`src/rtl/pipeline_ctrl_pkg.sv`:
```
// rtl/pipeline_ctrl_pkg.sv - shared types and constants for the pipeline stall/flush scheduler
package pipeline_ctrl_pkg;

    typedef enum logic {
        ST_RUN   = 1'b0,
        ST_IKILL = 1'b1
    } state_t;

    localparam logic [31:0] NOP_INSTR = 32'h0000_0013;
    localparam logic [31:0] RESET_PC  = 32'h8000_0000;

endpackage

```
`src/rtl/pipeline_ctrl_if.sv`:
```
// rtl/pipeline_ctrl_if.sv - hazard inputs and pipeline control outputs of the scheduler
interface pipeline_ctrl_if #(
    parameter int CNT_W = 32
);
    logic             imem_valid;
    logic             ex_redirect;
    logic             id_ex_mem_read;
    logic [4:0]       id_ex_rd;
    logic [4:0]       id_rs1;
    logic [4:0]       id_rs2;
    logic             id_use_rs1;
    logic             id_use_rs2;
    logic             dmem_req;
    logic             dmem_ready;
    logic             pc_we;
    logic             if_id_hazard;
    logic             if_id_flush;
    logic             id_ex_en;
    logic             id_ex_flush;
    logic             ex_mem_en;
    logic             mem_wb_flush;
    logic [CNT_W-1:0] perf_stall_cnt;
    logic [CNT_W-1:0] perf_flush_cnt;
    logic             bus_err;

    modport master (
        output imem_valid, ex_redirect, id_ex_mem_read, id_ex_rd, id_rs1, id_rs2,
               id_use_rs1, id_use_rs2, dmem_req, dmem_ready,
        input  pc_we, if_id_hazard, if_id_flush, id_ex_en, id_ex_flush, ex_mem_en,
               mem_wb_flush, perf_stall_cnt, perf_flush_cnt, bus_err
    );

    modport slave (
        input  imem_valid, ex_redirect, id_ex_mem_read, id_ex_rd, id_rs1, id_rs2,
               id_use_rs1, id_use_rs2, dmem_req, dmem_ready,
        output pc_we, if_id_hazard, if_id_flush, id_ex_en, id_ex_flush, ex_mem_en,
               mem_wb_flush, perf_stall_cnt, perf_flush_cnt, bus_err
    );
endinterface

```
`src/rtl/pipeline_ctrl_load_use_detect.sv`:
```
// rtl/pipeline_ctrl_load_use_detect.sv - load-use hazard compare between ID/EX load and ID sources
module load_use_detect (
    input  logic       mem_read,
    input  logic [4:0] rd,
    input  logic [4:0] rs1,
    input  logic [4:0] rs2,
    input  logic       use_rs1,
    input  logic       use_rs2,
    output logic       hazard
);
    // x0 is never a real dependency, so a load targeting it cannot stall ID
    assign hazard = mem_read && (rd != 5'd0) &&
                    ((use_rs1 && (rd == rs1)) || (use_rs2 && (rd == rs2)));
endmodule

```
`src/rtl/pipeline_ctrl.sv`:
```
// rtl/pipeline_ctrl.sv - stall/flush scheduler for the 5-stage pipeline with perf counters and dmem timeout
module pipeline_ctrl
    import pipeline_ctrl_pkg::*;
#(
    parameter int CNT_W        = 32,
    parameter int DMEM_TIMEOUT = 255,
    parameter int TO_W         = 8
) (
    input logic            clk,
    input logic            rst,
    pipeline_ctrl_if.slave bus
);
    localparam logic [TO_W-1:0] TO_LIMIT = TO_W'(DMEM_TIMEOUT);
    localparam logic [TO_W-1:0] TO_LAST  = TO_W'(DMEM_TIMEOUT - 1);

    state_t           state;
    logic [TO_W-1:0]  wait_cnt;
    logic [CNT_W-1:0] stall_cnt;
    logic [CNT_W-1:0] flush_cnt;
    logic             bus_err_q;

    logic freeze;
    logic ld_use;
    logic redir_fire;
    logic pc_we_c, if_id_hazard_c, if_id_flush_c, id_ex_en_c, id_ex_flush_c, ex_mem_en_c, mem_wb_flush_c;

    load_use_detect u_load_use_detect (
        .mem_read (bus.id_ex_mem_read),
        .rd       (bus.id_ex_rd),
        .rs1      (bus.id_rs1),
        .rs2      (bus.id_rs2),
        .use_rs1  (bus.id_use_rs1),
        .use_rs2  (bus.id_use_rs2),
        .hazard   (ld_use)
    );

    assign freeze     = bus.dmem_req && !bus.dmem_ready;
    assign redir_fire = !rst && !freeze && bus.ex_redirect;

    always_comb begin
        pc_we_c        = 1'b0;
        if_id_hazard_c = 1'b0;
        if_id_flush_c  = 1'b0;
        id_ex_en_c     = 1'b0;
        id_ex_flush_c  = 1'b0;
        ex_mem_en_c    = 1'b0;
        mem_wb_flush_c = 1'b0;
        if (!rst) begin
            id_ex_en_c  = 1'b1;
            ex_mem_en_c = 1'b1;
            if (freeze) begin
                if_id_hazard_c = 1'b1;
                id_ex_en_c     = 1'b0;
                ex_mem_en_c    = 1'b0;
                mem_wb_flush_c = 1'b1;
            end else if (bus.ex_redirect) begin
                pc_we_c       = 1'b1;
                if_id_flush_c = 1'b1;
                id_ex_flush_c = 1'b1;
            end else if (ld_use) begin
                if_id_hazard_c = 1'b1;
                id_ex_flush_c  = 1'b1;
            end else if (!bus.imem_valid || state == ST_IKILL) begin
                if_id_flush_c = 1'b1;
            end else begin
                pc_we_c = 1'b1;
            end
        end
    end

    always_ff @(posedge clk) begin
        if (rst) begin
            state     <= ST_RUN;
            wait_cnt  <= '0;
            stall_cnt <= '0;
            flush_cnt <= '0;
            bus_err_q <= 1'b0;
        end else begin
            if (freeze) begin
                if (wait_cnt != TO_LIMIT) wait_cnt <= wait_cnt + 1'b1;
                if (wait_cnt >= TO_LAST) bus_err_q <= 1'b1;
            end else begin
                wait_cnt <= '0;
            end

            // A redirect with a fetch still in flight must discard that stale response
            if (!freeze) begin
                if (bus.ex_redirect) begin
                    if (!bus.imem_valid) state <= ST_IKILL;
                end else if (bus.imem_valid) begin
                    state <= ST_RUN;
                end
            end

            if (!pc_we_c && stall_cnt != '1) stall_cnt <= stall_cnt + 1'b1;
            if (redir_fire && flush_cnt != '1) flush_cnt <= flush_cnt + 1'b1;
        end
    end

    assign bus.pc_we          = pc_we_c;
    assign bus.if_id_hazard   = if_id_hazard_c;
    assign bus.if_id_flush    = if_id_flush_c;
    assign bus.id_ex_en       = id_ex_en_c;
    assign bus.id_ex_flush    = id_ex_flush_c;
    assign bus.ex_mem_en      = ex_mem_en_c;
    assign bus.mem_wb_flush   = mem_wb_flush_c;
    assign bus.perf_stall_cnt = stall_cnt;
    assign bus.perf_flush_cnt = flush_cnt;
    assign bus.bus_err        = bus_err_q;
endmodule

```
`src/flat_wrapper.sv`:
```
// flat-port wrapper written by rule: the top's interface ports become plain ports
module pipeline_ctrl_flat import pipeline_ctrl_pkg::*;
#(
    parameter int CNT_W        = 32,
    parameter int DMEM_TIMEOUT = 255,
    parameter int TO_W         = 8
)
  (clk, rst, bus_imem_valid, bus_ex_redirect, bus_id_ex_mem_read, bus_id_ex_rd, bus_id_rs1, bus_id_rs2, bus_id_use_rs1, bus_id_use_rs2, bus_dmem_req, bus_dmem_ready, bus_pc_we, bus_if_id_hazard, bus_if_id_flush, bus_id_ex_en, bus_id_ex_flush, bus_ex_mem_en, bus_mem_wb_flush, bus_perf_stall_cnt, bus_perf_flush_cnt, bus_bus_err);
  pipeline_ctrl_if #(.CNT_W(CNT_W)) bus_i ();
  input logic clk;
  input logic rst;
  input wire logic [$bits(bus_i.imem_valid)-1:0] bus_imem_valid;
  input wire logic [$bits(bus_i.ex_redirect)-1:0] bus_ex_redirect;
  input wire logic [$bits(bus_i.id_ex_mem_read)-1:0] bus_id_ex_mem_read;
  input wire logic [$bits(bus_i.id_ex_rd)-1:0] bus_id_ex_rd;
  input wire logic [$bits(bus_i.id_rs1)-1:0] bus_id_rs1;
  input wire logic [$bits(bus_i.id_rs2)-1:0] bus_id_rs2;
  input wire logic [$bits(bus_i.id_use_rs1)-1:0] bus_id_use_rs1;
  input wire logic [$bits(bus_i.id_use_rs2)-1:0] bus_id_use_rs2;
  input wire logic [$bits(bus_i.dmem_req)-1:0] bus_dmem_req;
  input wire logic [$bits(bus_i.dmem_ready)-1:0] bus_dmem_ready;
  output wire logic [$bits(bus_i.pc_we)-1:0] bus_pc_we;
  output wire logic [$bits(bus_i.if_id_hazard)-1:0] bus_if_id_hazard;
  output wire logic [$bits(bus_i.if_id_flush)-1:0] bus_if_id_flush;
  output wire logic [$bits(bus_i.id_ex_en)-1:0] bus_id_ex_en;
  output wire logic [$bits(bus_i.id_ex_flush)-1:0] bus_id_ex_flush;
  output wire logic [$bits(bus_i.ex_mem_en)-1:0] bus_ex_mem_en;
  output wire logic [$bits(bus_i.mem_wb_flush)-1:0] bus_mem_wb_flush;
  output wire logic [$bits(bus_i.perf_stall_cnt)-1:0] bus_perf_stall_cnt;
  output wire logic [$bits(bus_i.perf_flush_cnt)-1:0] bus_perf_flush_cnt;
  output wire logic [$bits(bus_i.bus_err)-1:0] bus_bus_err;
  assign bus_i.imem_valid = bus_imem_valid;
  assign bus_i.ex_redirect = bus_ex_redirect;
  assign bus_i.id_ex_mem_read = bus_id_ex_mem_read;
  assign bus_i.id_ex_rd = bus_id_ex_rd;
  assign bus_i.id_rs1 = bus_id_rs1;
  assign bus_i.id_rs2 = bus_id_rs2;
  assign bus_i.id_use_rs1 = bus_id_use_rs1;
  assign bus_i.id_use_rs2 = bus_id_use_rs2;
  assign bus_i.dmem_req = bus_dmem_req;
  assign bus_i.dmem_ready = bus_dmem_ready;
  assign bus_pc_we = bus_i.pc_we;
  assign bus_if_id_hazard = bus_i.if_id_hazard;
  assign bus_if_id_flush = bus_i.if_id_flush;
  assign bus_id_ex_en = bus_i.id_ex_en;
  assign bus_id_ex_flush = bus_i.id_ex_flush;
  assign bus_ex_mem_en = bus_i.ex_mem_en;
  assign bus_mem_wb_flush = bus_i.mem_wb_flush;
  assign bus_perf_stall_cnt = bus_i.perf_stall_cnt;
  assign bus_perf_flush_cnt = bus_i.perf_flush_cnt;
  assign bus_bus_err = bus_i.bus_err;
  pipeline_ctrl #(.CNT_W(CNT_W), .DMEM_TIMEOUT(DMEM_TIMEOUT), .TO_W(TO_W)) u_core (.clk(clk), .rst(rst), .bus(bus_i));
endmodule
```
`config.mk`:
```
export PLATFORM = ihp-sg13g2
export DESIGN_NAME = pipeline_ctrl_flat
export DESIGN_NICKNAME = d
export VERILOG_FILES = /design/src/rtl/pipeline_ctrl_pkg.sv /design/src/rtl/pipeline_ctrl_if.sv /design/src/rtl/pipeline_ctrl_load_use_detect.sv /design/src/rtl/pipeline_ctrl.sv /design/src/flat_wrapper.sv
export SDC_FILE = /design/constraint.sdc
export NUM_CORES = 1
export LEC_CHECK = 0
export ABC_AREA = 1
export BUFFER_PORTS_ARGS = -buffer_cell sg13g2_buf_2
export CAP_MARGIN = 20
export CORE_MARGIN = 25
export CORE_UTILIZATION = 60
export CTS_BUF_LIST = sg13g2_buf_4 sg13g2_buf_8 sg13g2_buf_16
export DETAILED_ROUTE_END_ITERATION = 8
export GPL_TIMING_DRIVEN = 0
export HOLD_SLACK_MARGIN = 0.1
export PLACE_DENSITY = 0.88
export SYNTH_ARGS = -nofsm -noshare
export SYNTH_HDL_FRONTEND = slang
export SYNTH_SLANG_ARGS = --single-unit
```
`constraint.sdc`:
```
create_clock -name clk -period 3.7 [get_ports clk]
set_input_delay 0.185 -clock clk [delete_from_list [all_inputs] [get_ports clk]]
set_output_delay 0.185 -clock clk [all_outputs]
set_load 0.02 [all_outputs]
```
==> results of run 1 <==
[final timing paths]
path / start / endpoint / slack, ns / cells after the start
hold / removal: bus_dmem_ready / u_core.bus.bus_err / 0.14 / 6
setup reg to reg: u_core.bus.perf_stall_cnt[0] / u_core.bus.perf_stall_cnt[14] / 0.73 / 18
hold reg to reg: u_core.bus.bus_err / u_core.bus.bus_err / 0.30 / 2
setup / recovery: u_core.bus.perf_stall_cnt[0] / u_core.bus.perf_stall_cnt[14] / 0.73 / 18
[cell usage in the layout, fill, tap and decap left out, types with 3 or more instances in the layout]
master          n
inv_1          88
nand4_1        13
xor2_1          6
tiehi          74
dlygate4sd3_1   4
a221oi_1        3
nand2_2         6
nor2_1         56
dfrbpq_1       74
nor3_1         26
nand2_1        84
buf_16         16
a21oi_1        58
nor3_2         10
buf_1          31
a22oi_1         3
xnor2_1         8
nand3_1        44
o21ai_1        22
buf_2          95
buf_4           6
nand2b_1        5
nor2b_1        14
[per-layer routing]
layer | global-route usage (%) | wire [um] | vias to the layer above
Metal1 | - | - | 2176
Metal2 | 25.7 | 9620 | 1999
Metal3 | 13.4 | 6980 | 260
Metal4 | 1.22 | 1630 | 5
Metal5 | 0 | 29 | -
[registers in the layout, indices dropped and copies added (netlist names)]
name,cells
u_core.bus.bus_err,1
u_core.bus.perf_flush_cnt,32
u_core.bus.perf_stall_cnt,32
u_core.state,1
u_core.wait_cnt,8
[area by class of cell]
class	count	share of cell area (%)
timing repair buffer	116	10.5
multi-input combinational	367	33.2
tie	74	5.40
clock inverter	6	0.328
sequential	74	36.4
buffer	21	2.24
inverter	82	4.48
clock buffer	17	7.44
[power by group]
group / total, mW / internal, mW / switching [mW]
Sequential: 1.11 / 1.10 / 0.00868
Clock: 0.935 / 0.665 / 0.269
Combinational: 0.116 / 0.0421 / 0.0744
Total: 2.16 / 1.81 / 0.352
[tightest hold or removal path: stages]
cell	delay, ns
buf_2	0.05
nor2b_1	0.06
inv_1	0.11
nor3_1	0.06
nand4_1	0.04
a21oi_1	0.05
[cell usage after synthesis]
library cell,n,area share (%)
nor4_1,2,0.29
nor3_2,10,2.1
dfrbpq_1,74,48
nor2b_2,1,0.17
a21o_1,1,0.17
buf_2,1,0.12
nor2_1,56,5.3
xnor2_1,8,1.5
xor2_1,6,1.1
nand4_1,13,1.9
nand3_1,44,5.3
buf_4,5,0.95
a21oi_1,58,6.9
nor3_1,26,3.1
nor2b_1,14,1.7
o21ai_1,22,2.6
nor2_2,1,0.14
buf_1,13,1.2
inv_1,82,5.9
buf_8,2,0.62
a22oi_1,3,0.43
a221oi_1,3,0.57
and2_1,2,0.24
nand2_2,6,0.86
nand2_1,84,8.0
tiehi,1,0.095
and3_1,2,0.33
nand2b_1,5,0.60
[logic make-up after synthesis]
group | synth area share (%)
XOR/XNOR | 2.67
flip-flops | 47.7
buffers and inverters | 8.81
AO/OA/AOI/OAI | 10.7
AND/OR/NAND/NOR | 30.0
other | 0.0955
==> flow_metrics.tcl, run 1 <==
set metrics [dict create \
    period_minus_slack_ns 2.97 \
    seq_area_sq_mm 0.00363 \
    max_freq_mhz 336 \
    postCtsSetupRepairBufs 0 \
    p_leak_nw 216 \
    routedWlPerCell_um 24.1 \
    worst_setup_path_start_kind "flop" \
    relSlewSlack_pct 86.8 \
    dp.cells 730 \
    yosysSeqAreaShare_pct 47.7 \
    fin_ws_ns 0.727 \
    clock_latency_ns 0.46 \
    multi_input_area_sq_mm 0.00330 \
    cts_resized 0 \
    firstDrtPassIters 5 \
    nWellTaps 0 \
    worst_ep_arrival_time_ns 3.31 \
    hpwl_mm 14.0 \
    die_h_um 163 \
    final_util_pct 81.2 \
    clk_path_buf_depth 2 \
    core_area_sq_mm 0.0123 \
    start_util_pct 62.0 \
    cts_tree "built" \
    syn_inst 545 \
    fin_skew_ns 0.00644 \
    finalPower_mw 2.16 \
    syn_avg_cell_area_sq_um 13.9 \
    h-tree-depth 4 \
    placed_area_sq_mm 0.00912 \
    ant_nets 0 \
    avgViaCountPerCell 5.87 \
    cts_hold_buf 4 \
    fp-row-count 29 \
    cap_viol_max_count 0 \
    hold_viol_final 0 \
    slew_viol_final 0 \
    worstPathRequired_ns 4.03 \
    crit_fanout 8 \
    grt_antenna_before_repair 0 \
    route.detailed.drc 0 \
    diodes 0 \
    grt_pass1_vias 4308 \
    ys_types 28 \
    cts_root_buf "buf_4" \
    tightest_slew_ns 0.332 \
    cp_num_buf_inv 4 \
    clkTransAtPathRegs_ns 0.03 \
    die_w_um 163 \
    grt_max_degree 17 \
    fin_setup_tns_ns 0 \
    status "finished with violations" \
    drt-total-wl_mm 18.3 \
    drive_above_1_share_pct 18.1 \
    n_fill_cell 475 \
    die-area_sq_mm 0.0264 \
    gp_congestion 0.513 \
    syn2layout_area_growth_pct 30.9 \
    slowest_stage "nand4_1" \
    cts_inserted_buffers 17 \
    setup_viol_count_final 0 \
    pre_cts_slack_ns 0.884 \
    portBuffers 94 \
    period_share_pct 80.4 \
    gr-total-overflow 0 \
    nNetsFinal 777 \
    whs_ns 0.135 \
    violations "max-fanout violations" \
    ys_ff_latch 74 \
    io_pins 96 \
    worst_hold_path_type "in2reg" \
    final_cell_area_sq_mm 0.00995 \
    synth_warnings 1 \
    num_vias 4440 \
    clock-sinks 74 \
    drtIter0Drc 363 \
    endpoint_kind "flop" \
    syn_area_sq_mm 0.00760 \
    critPathKind "reg2reg" \
    critPathMaxStageDelay_ns 0.27 \
    vdd_drop_max_uv 3200 \
    path_cells "nand2_1 > nor3_2 > nand4_1 > nor3_2 > nand4_1 > nor3_2 > nand3_1 > nor3_1 > nand3_1 > nor3_2 > nand3_1 > buf_4 > buf_1 > buf_8 > buf_1 > nand3_1 > nand2_1 > nor2_1" \
    cp_top_family "simple AND/OR/NAND/NOR gates" \
    rsz0062_at_grt "false" \
    pwr_density_cell_mw_per_mm2 217 \
    fanout_violations 1 \
    fin_cells 757 \
    grt.total_usage_pct 9.70 \
    grt_pass1_wl_mm 28.7 \
]
No activity file was read; power rests on OpenSTA's default activity.
==> run 2: changes to the inputs <==
- ABC_AREA: 1 -> 0
- CORE_UTILIZATION: 60 -> 56
- PLACE_DENSITY: 0.88 -> 0.82
- clock period: 3.7 -> 2.8 ns (I/O delays scaled with it)
==> flow_metrics.tcl, run 2 <==
set metrics [dict create \
    hpwl_mm 13.7 \
    pwr_density_cell_mw_per_mm2 272 \
    diodes 0 \
    firstDrtPassIters 4 \
    p_leak_nw 284 \
    ys_types 33 \
    relSlewSlack_pct 86.7 \
    worst_hold_path_type "in2reg" \
    ys_ff_latch 74 \
    clk_path_buf_depth 2 \
    synthFlopType "dfrbpq_1" \
    pre_cts_slack_ns 0.910 \
    yosysSeqAreaShare_pct 45.9 \
    tightest_slew_ns 0.334 \
    nWellTaps 0 \
    die_w_um 169 \
    grt_pass1_vias 4100 \
    fanout_violations 1 \
    fp-row-count 31 \
    critical_path.endpoint "bus_pc_we" \
    routedWlPerCell_um 24.7 \
    cts_inserted_buffers 17 \
    synth.area.top_cells "dfrbpq_1 (46%), nor2_1 (6.3%), mux2_1 (5.3%), nand4_1 (4.7%), xor2_1 (3.9%)" \
    clkTransAtPathRegs_ns 0.03 \
    clock-sinks 74 \
    period_share_pct 69.3 \
    r2r_end "u_core.bus.perf_stall_cnt[14]" \
    drive_above_1_share_pct 19.4 \
    status "finished with violations" \
    cts_tree "built" \
    max_freq_mhz 515 \
    critPathMaxStageDelay_ns 0.36 \
    die-area_sq_mm 0.0285 \
    path_cells "dlygate4sd3_1 > buf_2 > nand2b_1 > nand2b_1 > nor2_1 > o21ai_1 > buf_2 > buf_1 > buf_2 > buf_1 > inv_1 > buf_2" \
    wl_metal3_mm 6.91 \
    io_pins 96 \
    r2r_slack_ns 0.94 \
    period_minus_slack_ns 1.94 \
    n_fill_cell 634 \
    cap_viol_max_count 0 \
    worstPathRequired_ns 2.66 \
    die_h_um 169 \
    ant_nets 0 \
    clock_latency_ns 0.46 \
    h-tree-depth 4 \
    grt.total_usage_pct 8.41 \
    fin_setup_tns_ns 0 \
    gr-total-overflow 0 \
    synth_largest_area_cell "dfrbpq_1" \
    num_vias 4030 \
    avgViaCountPerCell 5.75 \
    finalPower_mw 2.79 \
    synthTopCellsByCount "dfrbpq_1 (74), nor2_1 (68), nand4_1 (34)" \
    syn_avg_cell_area_sq_um 16.3 \
    violations "max-fanout violations" \
    rsz0062_at_grt "false" \
    slowest_stage "dlygate4sd3_1" \
    hold_viol_final 0 \
    crit_top_cell "buf_2" \
    metal4_length_um 583 \
    fin_skew_ns 0.00413 \
    yosysMostFrequentCell "dfrbpq_1" \
    start_util_pct 57.0 \
    grt_pass1_wl_mm 27.4 \
    synth_top_area_share_pct 45.9 \
    r2r_cells 10 \
    drtIter0Drc 220 \
    nNetsFinal 721 \
    syn_inst 484 \
    gp_congestion 0.532 \
    portBuffers 95 \
    fin_ws_ns 0.860 \
    setup_viol_count_final 0 \
    core_area_sq_mm 0.0138 \
    grt_antenna_before_repair 0 \
    startpoint "bus_dmem_ready" \
    cts_root_buf "buf_4" \
    drt-total-wl_mm 17.3 \
    final_common_cell "buf_2" \
    grt_max_degree 17 \
    r2r-start "u_core.bus.perf_stall_cnt[22]" \
    route.detailed.drc 0 \
    synth_warnings 1 \
    slew_viol_final 0 \
    vdd_drop_max_uv 6660 \
    wirelength_metal2_mm 9.82 \
    cts_resized 0 \
    syn2layout_area_growth_pct 30.4 \
    worst_setup_path_start_kind "input port" \
    final_cell_mix "buf_2 (106), dfrbpq_1 (74), tiehi (74), nor2_1 (68), buf_1 (37)" \
    crit_fanout 8 \
    critPathKind "in2out" \
    syn_area_sq_mm 0.00789 \
    worst_ep_arrival_time_ns 1.80 \
    endpoint_kind "primary output" \
]
[run 2: worst max-delay path: cells and delay by family]
| kind | cells | cell delay (ns) |
|---|---|---|
| buffers and inverters | 8 | 1.26 |
| AND/OR/NAND/NOR | 3 | 0.32 |
| AO/OA/AOI/OAI | 1 | 0.06 |
[run 2: cell type report]
| type | instances | area, sq um | area share [%] |
|---|---|---|---|
| Buffer | 31 | 301 | 2.93 |
| Clock buffer | 17 | 740 | 7.19 |
| Clock inverter | 6 | 32.7 | 0.317 |
| Inverter | 18 | 98.0 | 0.952 |
| Multi-Input combinational cell | 360 | 3860 | 37.5 |
| Sequential cell | 74 | 3630 | 35.2 |
| Tie cell | 74 | 537 | 5.22 |
| Timing Repair Buffer | 121 | 1100 | 10.6 |
[run 2: layer usage]
| metal | part of all wire, % | track usage (%) |
|---|---|---|
| Metal3 | 40 | 11.8 |
| Metal5 | 0 | 0 |
| Metal4 | 3.4 | 0.205 |
| Metal2 | 57 | 23.0 |
[run 2: metrics by stage]
step | hold slack [ns] | std cells | utilization [%] | cell area (sq um)
6_report | 0.142 | 701 | 74.4 | 10300
5_1_grt | 0.137 | 701 | 74.4 | 10300
4_1_cts | 0.131 | 701 | 74.4 | 10300
3_5_place_dp | 0.288 | 673 | 68.2 | 9440
3_3_place_gp | 0.274 | 652 | 67.1 | 9280
2_1_floorplan | 0.268 | 557 | - | 8420
[run 2: where the power goes]
group / switching (mW) / total, mW / internal (mW)
clock: 0.356 / 1.24 / 0.880
combinational: 0.0721 / 0.117 / 0.0448
sequential: 0.00493 / 1.44 / 1.44
total: 0.433 / 2.79 / 2.36
[run 2: logic make-up (layout without fill, tap and decap cells)]
| group | after synthesis | in the layout | synth area share (%) |
|---|---|---|---|
| muxes | 23 | 23 | 5.29 |
| buffers and inverters | 49 | 193 | 5.06 |
| DFF | 74 | 74 | 45.9 |
| xor gates and xnor gates | 36 | 36 | 6.62 |
| other | 1 | 74 | 0.0920 |
| and+or+nand+nor | 250 | 250 | 30.6 |
| AOI/OAI and AO/OA | 51 | 51 | 6.46 |
[run 2: how the worst min path moves through the flow]
stage,startpoint,endpoint,slack [ns],cells past startpoint
global placement,u_core.bus.bus_err,u_core.bus.bus_err,0.27,2
CTS,rst,u_core.bus.perf_flush_cnt[29],0.13,5
floorplan,bus_ex_redirect,u_core.state,0.27,2
finish,rst,u_core.bus.perf_flush_cnt[12],0.14,5
global route,rst,u_core.bus.perf_flush_cnt[29],0.14,5
detailed placement,u_core.bus.bus_err,u_core.bus.bus_err,0.29,2
[run 2: what timing repair did]
| action | 4_1_cts | 5_1_grt |
|---|---|---|
| setup buffers | 0 | 0 |
| setup endpoints to repair | 0 | 0 |
| hold endpoints to repair | 7 | 0 |
| hold buffers | 5 | 0 |
